File: config.mk
export PLATFORM = asap7
export DESIGN_NAME = branch_resolve_unit
export DESIGN_NICKNAME = d
export VERILOG_FILES = /design/src/rtl/branch_pkg.sv /design/src/rtl/bp_inflight_fifo.sv /design/src/rtl/branch_resolve_unit.sv
export SDC_FILE = /design/constraint.sdc
export NUM_CORES = 1
export LEC_CHECK = 0
export BUFFER_PORTS_ARGS = -buffer_cell BUFx4_ASAP7_75t_R
export CORE_MARGIN = 2
export CORE_UTILIZATION = 47
export CORNER = BC
export CTS_CLUSTER_DIAMETER = 30
export DETAILED_ROUTE_END_ITERATION = 12
export GPL_ROUTABILITY_DRIVEN = 0
export PLACE_DENSITY = 0.76
export SLEW_MARGIN = 10
export SYNTH_ARGS = -nofsm -noshare
export SYNTH_HDL_FRONTEND = slang
export SYNTH_SLANG_ARGS = --single-unit
File: constraint.sdc
# times in ps, capacitances in fF
create_clock -name clk -period 580 [get_ports clk]
set_input_delay 58 -clock clk [delete_from_list [all_inputs] [get_ports clk]]
set_output_delay 58 -clock clk [all_outputs]
set_load 3 [all_outputs]
File: src/rtl/branch_pkg.sv
// Types and constants shared by the branch predictor and its resolution unit.
// Both sides agree on the in-flight entry layout and the training packet width.
package branch_pkg;

    localparam int BP_DBITS    = 32;
    localparam int BP_GHR_BITS = 8;
    localparam int BP_DEPTH    = 4;
    localparam int BP_INSTSIZE = 4;

    typedef struct packed {
        logic [BP_DBITS-1:0]    pc;
        logic [BP_DBITS-1:0]    pred_pc;
        logic [BP_GHR_BITS-1:0] bhr;
    } bp_entry_t;

    // Training packet: {valid, taken, pc, target, bhr}
    localparam int BP_UPD_W = 2 + 2 * BP_DBITS + BP_GHR_BITS;

endpackage

File: src/rtl/bp_inflight_fifo.sv
// In-order queue of outstanding predictions. The head is read combinationally
// so the resolver can compare it in the same cycle the instruction leaves AGEX.
module bp_inflight_fifo
    import branch_pkg::*;
#(
    parameter int WIDTH = $bits(bp_entry_t),
    parameter int DEPTH = BP_DEPTH
) (
    input  logic             clk,
    input  logic             reset,
    input  logic             clear,
    input  logic             push,
    input  logic             pop,
    input  logic [WIDTH-1:0] wdata,
    output logic [WIDTH-1:0] rdata,
    output logic             full,
    output logic             empty
);
    localparam int AW = $clog2(DEPTH);

    logic [WIDTH-1:0] mem [DEPTH];
    logic [AW-1:0]    wr_ptr_reg;
    logic [AW-1:0]    rd_ptr_reg;
    logic [AW:0]      count_reg;

    // Storage carries no reset; validity is tracked purely by the pointers.
    always_ff @(posedge clk) begin
        if (push && !clear) begin
            mem[wr_ptr_reg] <= wdata;
        end
    end

    always_ff @(posedge clk) begin
        if (reset || clear) begin
            wr_ptr_reg <= '0;
            rd_ptr_reg <= '0;
            count_reg  <= '0;
        end else begin
            if (push) wr_ptr_reg <= wr_ptr_reg + 1'b1;
            if (pop)  rd_ptr_reg <= rd_ptr_reg + 1'b1;
            if (push && !pop) begin
                count_reg <= count_reg + 1'b1;
            end else if (pop && !push) begin
                count_reg <= count_reg - 1'b1;
            end
        end
    end

    assign rdata = mem[rd_ptr_reg];
    assign full  = (count_reg == (AW+1)'(DEPTH));
    assign empty = (count_reg == '0);

endmodule

File: src/rtl/branch_resolve_unit.sv
// Checks each FE prediction against the AGEX outcome, producing predictor
// training packets, a registered redirect flush and saturating statistics.
module branch_resolve_unit
    import branch_pkg::*;
#(
    parameter int DBITS    = BP_DBITS,
    parameter int GHR_BITS = BP_GHR_BITS,
    parameter int DEPTH    = BP_DEPTH,
    parameter int INSTSIZE = BP_INSTSIZE
) (
    input  logic                clk,
    input  logic                reset,
    input  logic                fe_valid,
    input  logic [DBITS-1:0]    fe_pc,
    input  logic [DBITS-1:0]    fe_pred_pc,
    input  logic [GHR_BITS-1:0] fe_bhr,
    output logic                fe_stall,
    input  logic                agex_valid,
    input  logic [DBITS-1:0]    agex_pc,
    input  logic                agex_is_br,
    input  logic                agex_taken,
    input  logic [DBITS-1:0]    agex_target,
    output logic                upd_valid,
    output logic                upd_taken,
    output logic [DBITS-1:0]    upd_pc,
    output logic [DBITS-1:0]    upd_target,
    output logic [GHR_BITS-1:0] upd_bhr,
    output logic                flush,
    output logic [DBITS-1:0]    flush_pc,
    output logic [31:0]         br_count,
    output logic [31:0]         mp_count,
    output logic                proto_err
);
    typedef struct packed {
        logic [DBITS-1:0]    pc;
        logic [DBITS-1:0]    pred_pc;
        logic [GHR_BITS-1:0] bhr;
    } entry_t;

    entry_t        wr_entry;
    entry_t        head;
    logic          q_full;
    logic          q_empty;
    logic          push_ok;
    logic          pop_ok;
    logic          mispredict;
    logic [DBITS-1:0] actual_next;

    logic                upd_valid_reg;
    logic                upd_taken_reg;
    logic [DBITS-1:0]    upd_pc_reg;
    logic [DBITS-1:0]    upd_target_reg;
    logic [GHR_BITS-1:0] upd_bhr_reg;
    logic                flush_reg;
    logic [DBITS-1:0]    flush_pc_reg;
    logic [31:0]         br_count_reg;
    logic [31:0]         mp_count_reg;
    logic                proto_err_reg;

    assign wr_entry = '{pc: fe_pc, pred_pc: fe_pred_pc, bhr: fe_bhr};

    // The flush cycle discards the whole queue, so nothing else may move then.
    // A push into a full queue is accepted when a pop frees the head slot.
    assign pop_ok  = agex_valid && !flush_reg && !q_empty;
    assign push_ok = fe_valid && !flush_reg && (!q_full || pop_ok);

    bp_inflight_fifo #(
        .WIDTH($bits(entry_t)),
        .DEPTH(DEPTH)
    ) u_fifo (
        .clk   (clk),
        .reset (reset),
        .clear (flush_reg),
        .push  (push_ok),
        .pop   (pop_ok),
        .wdata (wr_entry),
        .rdata (head),
        .full  (q_full),
        .empty (q_empty)
    );

    assign fe_stall    = q_full;
    assign actual_next = (agex_is_br && agex_taken) ? agex_target
                                                    : agex_pc + DBITS'(INSTSIZE);
    assign mispredict  = (actual_next != head.pred_pc);

    always_ff @(posedge clk) begin
        if (reset) begin
            upd_valid_reg  <= 1'b0;
            upd_taken_reg  <= 1'b0;
            upd_pc_reg     <= '0;
            upd_target_reg <= '0;
            upd_bhr_reg    <= '0;
            flush_reg      <= 1'b0;
            flush_pc_reg   <= '0;
            br_count_reg   <= '0;
            mp_count_reg   <= '0;
            proto_err_reg  <= 1'b0;
        end else begin
            upd_valid_reg <= pop_ok && agex_is_br;
            flush_reg     <= pop_ok && mispredict;
            if (pop_ok && agex_is_br) begin
                upd_taken_reg  <= agex_taken;
                upd_pc_reg     <= agex_pc;
                upd_target_reg <= agex_target;
                upd_bhr_reg    <= head.bhr;
            end
            if (pop_ok && mispredict) begin
                flush_pc_reg <= actual_next;
            end
            if (pop_ok && agex_is_br && br_count_reg != 32'hFFFF_FFFF) begin
                br_count_reg <= br_count_reg + 32'd1;
            end
            if (pop_ok && mispredict && mp_count_reg != 32'hFFFF_FFFF) begin
                mp_count_reg <= mp_count_reg + 32'd1;
            end
            // A stray pop or a head that is not the retiring instruction means
            // FE and AGEX have lost lockstep; latch it until reset.
            if (agex_valid && !flush_reg && (q_empty || head.pc != agex_pc)) begin
                proto_err_reg <= 1'b1;
            end
        end
    end

    assign upd_valid  = upd_valid_reg;
    assign upd_taken  = upd_taken_reg;
    assign upd_pc     = upd_pc_reg;
    assign upd_target = upd_target_reg;
    assign upd_bhr    = upd_bhr_reg;
    assign flush      = flush_reg;
    assign flush_pc   = flush_pc_reg;
    assign br_count   = br_count_reg;
    assign mp_count   = mp_count_reg;
    assign proto_err  = proto_err_reg;

endmodule
==> results of run 1 <==
layout by cell type (no fill, tap or decap), types with 4 or more instances in the layout:
cell      synthesis  layout
AND3x1          104     100
AND2x2          113     113
OR3x1            53      53
AO31x2            8       8
AND3x2            3       4
INVx1           271     268
OR2x2            81      81
AO32x1            4       4
DFFHQNx1        469     467
AO221x1           5       5
OA21x2           62      62
OR5x1            13      13
NOR2x1          259     259
BUFx6f            7       6
BUFx2           188      55
BUFx3            12      18
BUFx12            0       6
NAND2x2           5       6
AOI21x1          22      22
NAND2x1         118     117
OA211x2         162     162
XNOR2x2          49      49
BUFx4             0     314
OR4x1            29      29
AOI211x1         11      11
OAI21x1          72      72
XOR2x2           30      30
BUFx4f            1       5
AO21x1          483     483
AND5x1           19      19
AND4x1           32      32
BUFx16f           0      24
INVx2             1       4
OA31x2            5       5
power breakdown:
part / total (mW) / switching, mW / internal (mW)
registers: 2.31 / 0.297 / 2.01
logic: 2.20 / 0.994 / 1.20
clock network: 0.944 / 0.440 / 0.503
total: 5.45 / 1.73 / 3.72
routing by layer:
layer,wire length [um],global-route usage [%],vias up
M5,372,2.64,2
M2,3310,24.9,13532
M6,0,0,2
M3,3970,20.0,1740
M7,9,0.104,-
M4,1100,3.46,243
M1,-,-,9539
worst paths after layout:
check,from,to,slack (ps),cells past startpoint
max,flop,flush_pc[13]$_SDFFE_PP0P_,98,11
min,fe_pred_pc[21],u_fifo.mem[0][29]$_DFFE_PP_,3,2
max reg2reg,flop,flush_pc[13]$_SDFFE_PP0P_,98,11
min reg2reg,mp_count[18]$_SDFFE_PP0P_,mp_count[18]$_SDFFE_PP0P_,42,1
cell families after synthesis:
kind of cell    after synthesis  synth area share [%]
xor+xnor                     79                  3.71
buf+inv                     486                  8.60
compound gates              843                  25.2
simple gates                839                  22.4
flops                       469                  40.0
timing repair:
action,CTS,global route
setup buffers,0,0
hold buffers,43,7
endpoints found under the hold margin,109,15
through the flow:
step / power (mW) / cells
global placement: 4.49 / 3088
detailed placement: 4.52 / 3088
CTS: 5.45 / 3177
global route: 5.60 / 3186
floorplan: 4.16 / 2716
finish: 5.45 / 3186
layout make-up:
type,instances,area (sq um)
Clock buffer,42,10.4
Inverter,272,12.0
Tap cell,248,7.23
Fill cell,3542,337
Multi-Input combinational cell,1761,176
Sequential cell,469,137
Clock inverter,4,0.919
Timing Repair Buffer,390,38.8
critical path, stage by stage (launching register included):
cell	delay [ps]
DFFHQNx3	79
BUFx6f	43
BUFx3	69
OR2x2	36
OAI21x1	6
AO21x1	20
XNOR2x2	28
AND5x2	19
NAND2x2	41
BUFx3	42
AND3x1	22
OA21x2	16
==> flow_metrics.py, run 1 <==
metrics = {
    "logic_synthesis": {
        "synth.largest_area_cell": "DFFHQNx1",
        "synthArstFlopShare_pct": 0,
        "netlist_top_cells_area": "DFFHQNx1 40%, AO21x1 12%, NOR2x1 6.6%",
        "synth_most_common_cell": "AO21x1",
        "syn_inst": 2716,
        "synthDistinctLibCells": 43,
        "yosysSeqAreaShare_pct": 40.0,
        "yosys_warnings": 1,
        "avgSynthCellArea_sq_um": 0.126,
        "netlist_area_sq_um": 342,
        "ys.flop_type": "DFFHQNx1",
        "synthTopCellsByCount": "483 x AO21x1, 469 x DFFHQNx1, 271 x INVx1",
        "ys_ff_latch": 469,
        "synthDominantCellAreaShare_pct": 40.0,
        "synth_fp_nets": 2858,
    },
    "timing": {
        "worst-slew-pin-transition_ps": 281,
        "clock.fmax_mhz": 2080,
        "hold_ws_ps": 2.94,
        "clock_skew_ps": 9.87,
        "rsz0062_at_grt": "no",
        "finalSetupTns_ps": 0,
        "slew_headroom_pct": 12.2,
        "post-route-period-util_pct": 83.0,
        "final.setup.worst_slack_ps": 98.4,
        "drv_slew": 0,
        "finalHoldViolations": 0,
        "setup_viol": 0,
        "period_minus_slack_ps": 482,
    },
    "global_routing": {
        "grt_overflow_total": 0,
        "grt_max_degree": 122,
        "grt_pass1_wl_um": 12900,
        "grt_usage_pct": 10.4,
        "grt_pass1_vias": 22464,
    },
    "floorplanning": {
        "die_y_um": 31.0,
        "dieArea_sq_um": 958,
        "start_util_pct": 47.5,
        "coreArea_sq_um": 719,
        "pin_count": 315,
        "rows": 99,
        "fp.dieW_um": 31.0,
    },
    "place": {
        "dp_worst_setup_slack_ps": 115,
        "portBuffers": 314,
        "place_area_sq_um": 366,
        "place_hpwl_um": 6320,
    },
    "cells_and_area": {
        "fin_nets": 3061,
        "diodes": 0,
        "drive_gt1_share_pct": 33.1,
        "stdcell_area_sq_um": 382,
        "largest_register": "u_fifo.mem",
        "largest_reg_flops": 288,
        "fin_util_pct": 53.1,
        "area_delta_synth_final_pct": 11.8,
    },
    "power": {
        "leakage_nw": 252,
        "cellPowerDensity_mw_per_mm2": 14300,
        "irDropWorstVdd_v": 0.00519,
    },
    "min_path": {
        "min_path_type": "in2reg",
    },
    "outcome": {
        "status": "completed",
    },
    "clock_tree": {
        "cts_max_level": 1,
        "cts_tree": "built",
        "clk_pin_slew_ps": 17,
        "cts_made_buffers": 25,
        "cts_resized": 0,
        "clk_path_buf_depth": 3,
        "cts_root_buf": "BUFx8",
        "insertion_delay_ps": 77,
        "clkSinkCount": 469,
    },
    "worst_setup_path": {
        "path_class": "reg2reg",
        "start_kind": "flop",
        "cp-end-kind": "flop",
        "crit_fanout": 72,
        "cp.required_ps": 646,
        "cp.arrival_ps": 548,
    },
    "drt": {
        "drc": 0,
        "routed_wirelength_um": 8760,
        "wl_per_cell_um": 2.75,
        "dr.pass1.iters": 4,
        "drt_iter0_drc": 634,
        "postRouteAntennaNets": 0,
        "num_vias": 25058,
        "viasPerCell": 7.87,
    },
    "job": {
        "drv_cap": 0,
    },
}
Note: power is estimated with default switching activity, not from simulation.
==> inputs of run 2 (changes only) <==
ABC_AREA = 1   (was not set)
PLACE_DENSITY = 0.78   (was 0.76)
clock period = 420 ps   (was 580 ps; I/O delays follow)
==> run 2 against run 1 <==
- global-route usage about the same
- critical endpoint is now mp_count[6]$_SDFFE_PP0P_
- critical path depth up 4
- highest routed layer is now M5
- power up 45%
- combinational power up 59%
- sequential power up 36%
- largest cell class unchanged
- sequential share of layout area down 4.4 points
- count of clock-buffer cells in the layout down 7
- worst hold slack better by 2.8 ps
- die area up 8.8%
- sequential cell count unchanged
- clock skew down 1.1 ps
==> flow_metrics.py, run 2 <==
metrics = {
    "power": {
        "leakage_nw": 276,
        "irDropWorstVdd_v": 0.00681,
        "cellPowerDensity_mw_per_mm2": 18200,
        "p_total_mw": 7.92,
    },
    "drt": {
        "drc": 0,
        "dr.pass1.iters": 4,
        "viasPerCell": 7.18,
        "routed_wirelength_um": 9370,
        "postRouteAntennaNets": 0,
        "drt_iter0_drc": 490,
        "num_vias": 27934,
        "wl_per_cell_um": 2.41,
    },
    "timing": {
        "worst-slew-pin-transition_ps": 215,
        "clock_skew_ps": 8.81,
        "drv_slew": 0,
        "setup_viol": 0,
        "period_minus_slack_ps": 383,
        "clock.fmax_mhz": 2610,
        "finalSetupTns_ps": 0,
        "slew_headroom_pct": 32.7,
        "rsz0062_at_grt": "no",
        "post-route-period-util_pct": 91.3,
        "finalHoldViolations": 0,
    },
    "clock_tree": {
        "cts_tree": "built",
        "insertion_delay_ps": 78,
        "cts_root_buf": "BUFx8",
        "clk_pin_slew_ps": 17,
        "cts_made_buffers": 26,
        "cts_max_level": 1,
        "clk_path_buf_depth": 3,
        "clkSinkCount": 469,
        "cts_resized": 0,
    },
    "global_routing": {
        "grt_usage_pct": 10.5,
        "grt_pass1_wl_um": 14000,
        "grt_pass1_vias": 24516,
        "grt_overflow_total": 0,
        "grt_max_degree": 76,
    },
    "worst_setup_path": {
        "worstRegToRegCells": 15,
        "cp-end-kind": "flop",
        "crit_fanout": 66,
        "rrSetupSlack_ps": 37,
        "path_class": "reg2reg",
        "r2r-end": "mp_count[6]$_SDFFE_PP0P_",
        "cp.arrival_ps": 445,
        "cp.required_ps": 482,
        "start_kind": "flop",
    },
    "logic_synthesis": {
        "avgSynthCellArea_sq_um": 0.119,
        "ys.flop_type": "DFFHQNx1",
        "yosysSeqAreaShare_pct": 36.4,
        "synthDistinctLibCells": 38,
        "syn_inst": 3160,
        "synth_comb_area_leader": "compound AO/OA/AOI/OAI gates",
        "yosys.area_share.simple_pct": 25.2,
        "yosys.area_share.adder_pct": 0,
        "synth.largest_area_cell": "DFFHQNx1",
        "synthArstFlopShare_pct": 0,
        "synthTopCellsByCount": "469 x DFFHQNx1, 441 x INVx1, 424 x NAND2x1",
        "synth_compound_area_share_pct": 26.7,
        "synth_xor_area_share_pct": 2.35,
        "netlist_top_cells_area": "DFFHQNx1 36%, OA21x2 10%, NAND2x1 9.9%",
        "synth_fp_nets": 3302,
        "synthDominantCellAreaShare_pct": 36.4,
        "yosys_warnings": 1,
        "netlist_area_sq_um": 376,
        "ys_ff_latch": 469,
        "synth_most_common_cell": "DFFHQNx1",
    },
    "place": {
        "place_area_sq_um": 406,
        "place_hpwl_um": 7030,
        "portBuffers": 314,
    },
    "cells_and_area": {
        "final_common_cell": "DFFHQNx1",
        "largest_register": "u_fifo.mem",
        "largest_reg_flops": 288,
        "area_delta_synth_final_pct": 15.9,
        "fin_nets": 3757,
        "stdcell_area_sq_um": 436,
        "layout_common_cells": "467 x DFFHQNx1, 437 x INVx1, 424 x NAND2x1, 373 x OA21x2, 351 x NOR2x1",
        "fillCellCount": 4108,
        "diodes": 0,
        "multi_input_area_sq_um": 204,
        "seqCellArea_sq_um": 137,
        "drive_gt1_share_pct": 33.3,
    },
    "floorplanning": {
        "rows": 104,
        "fp.dieW_um": 32.3,
        "dieArea_sq_mm": 0.00104,
        "pin_count": 315,
        "coreArea_sq_um": 792,
        "start_util_pct": 47.5,
        "die_y_um": 32.3,
    },
    "min_path": {
        "min_path_type": "in2reg",
        "worstHoldStart": "fe_pred_pc[17]",
        "min_to": "u_fifo.mem[0][25]$_DFFE_PP_",
        "hold_depth": 4,
    },
    "outcome": {
        "status": "completed",
    },
    "job": {
        "drv_cap": 0,
    },
}
-- run 2: changes by cell type after synthesis, moves of 65 or more --
cell / delta
OR2x2: -72
INVx1: +170
NOR2x1: +92
AOI21x1: +99
NAND2x1: +306
AND2x2: -65
AO21x1: -164
OA211x2: -160
OA21x2: +311
-- run 2: through the flow --
| stage | setup WS [ps] | hold WS, ps | instances | util, % |
|---|---|---|---|---|
| floorplan | 93.6 | 35.1 | 3160 | - |
| global placement | 29.5 | 36.1 | 3585 | 51.3 |
| detailed placement | 26.3 | 36.5 | 3585 | 51.3 |
| CTS | 55.4 | 0.296 | 3893 | 55.1 |
| global route | 30.9 | 1.21 | 3893 | 55.1 |
| finish | 36.7 | 5.74 | 3893 | 55.1 |
-- run 2: kinds of logic (layout without fill, tap and decap cells) --
kind of cell    count (synthesis)  after routing
flops                         469            469
buf+inv                       646           1118
simple gates                 1012           1012
xor+xnor                       55             55
compound gates                978            978
-- run 2: what timing repair did --
action                     CTS  global route
hold buffers               263             0
setup buffers                0             0
setup endpoints to repair    0             0
hold endpoints to repair   343             0
-- run 2: how the worst max path moves through the flow --
stage	start	endpoint	slack, ps	cells after the start
final	flop	mp_count[6]$_SDFFE_PP0P_	37	15
after global routing	flop	mp_count[5]$_SDFFE_PP0P_	31	12
after floorplan	agex_pc[7]	flush_pc[0]$_SDFFE_PP0P_	94	18
after detailed placement	agex_is_br	mp_count[26]$_SDFFE_PP0P_	26	19
after CTS	flop	flush_pc[7]$_SDFFE_PP0P_	55	12
after global placement	agex_is_br	mp_count[26]$_SDFFE_PP0P_	30	19
-- run 2: cell type report --
cell class	count	area share, %
multi-input combinational	2045	46.8
sequential	469	31.4
timing repair buffer	629	13.1
inverter	444	4.48
clock buffer	35	2.09
tap	261	1.75
clock inverter	10	0.371
-- run 2: worst max-delay path, cell delays in order, from the launching register on --
cell	delay [ps]
DFFHQNx2	47
BUFx6f	25
AO21x1	32
AO21x1	17
NAND2x1	16
XNOR2x2	29
NAND2x1	9
NOR2x1	12
NAND2x1	11
NOR3x1	13
NAND2x1	12
NOR2x1	9
AOI21x1	15
BUFx6f	27
NAND3x1	14
AOI21x1	11
-- run 2: where the power goes --
group	switching, mW	total, mW	internal, mW
Sequential	0.369	3.15	2.78
Combinational	1.77	3.49	1.73
Clock	0.639	1.27	0.634
-- run 2: routing by layer --
metal	part of all wire [%]	global-route usage, %	wire length (um)
M4	13	3.25	1200
M2	39	25.9	3680
M5	3.4	2.14	315
M3	45	19.8	4180
M7	0	0	0
M6	0	0	0
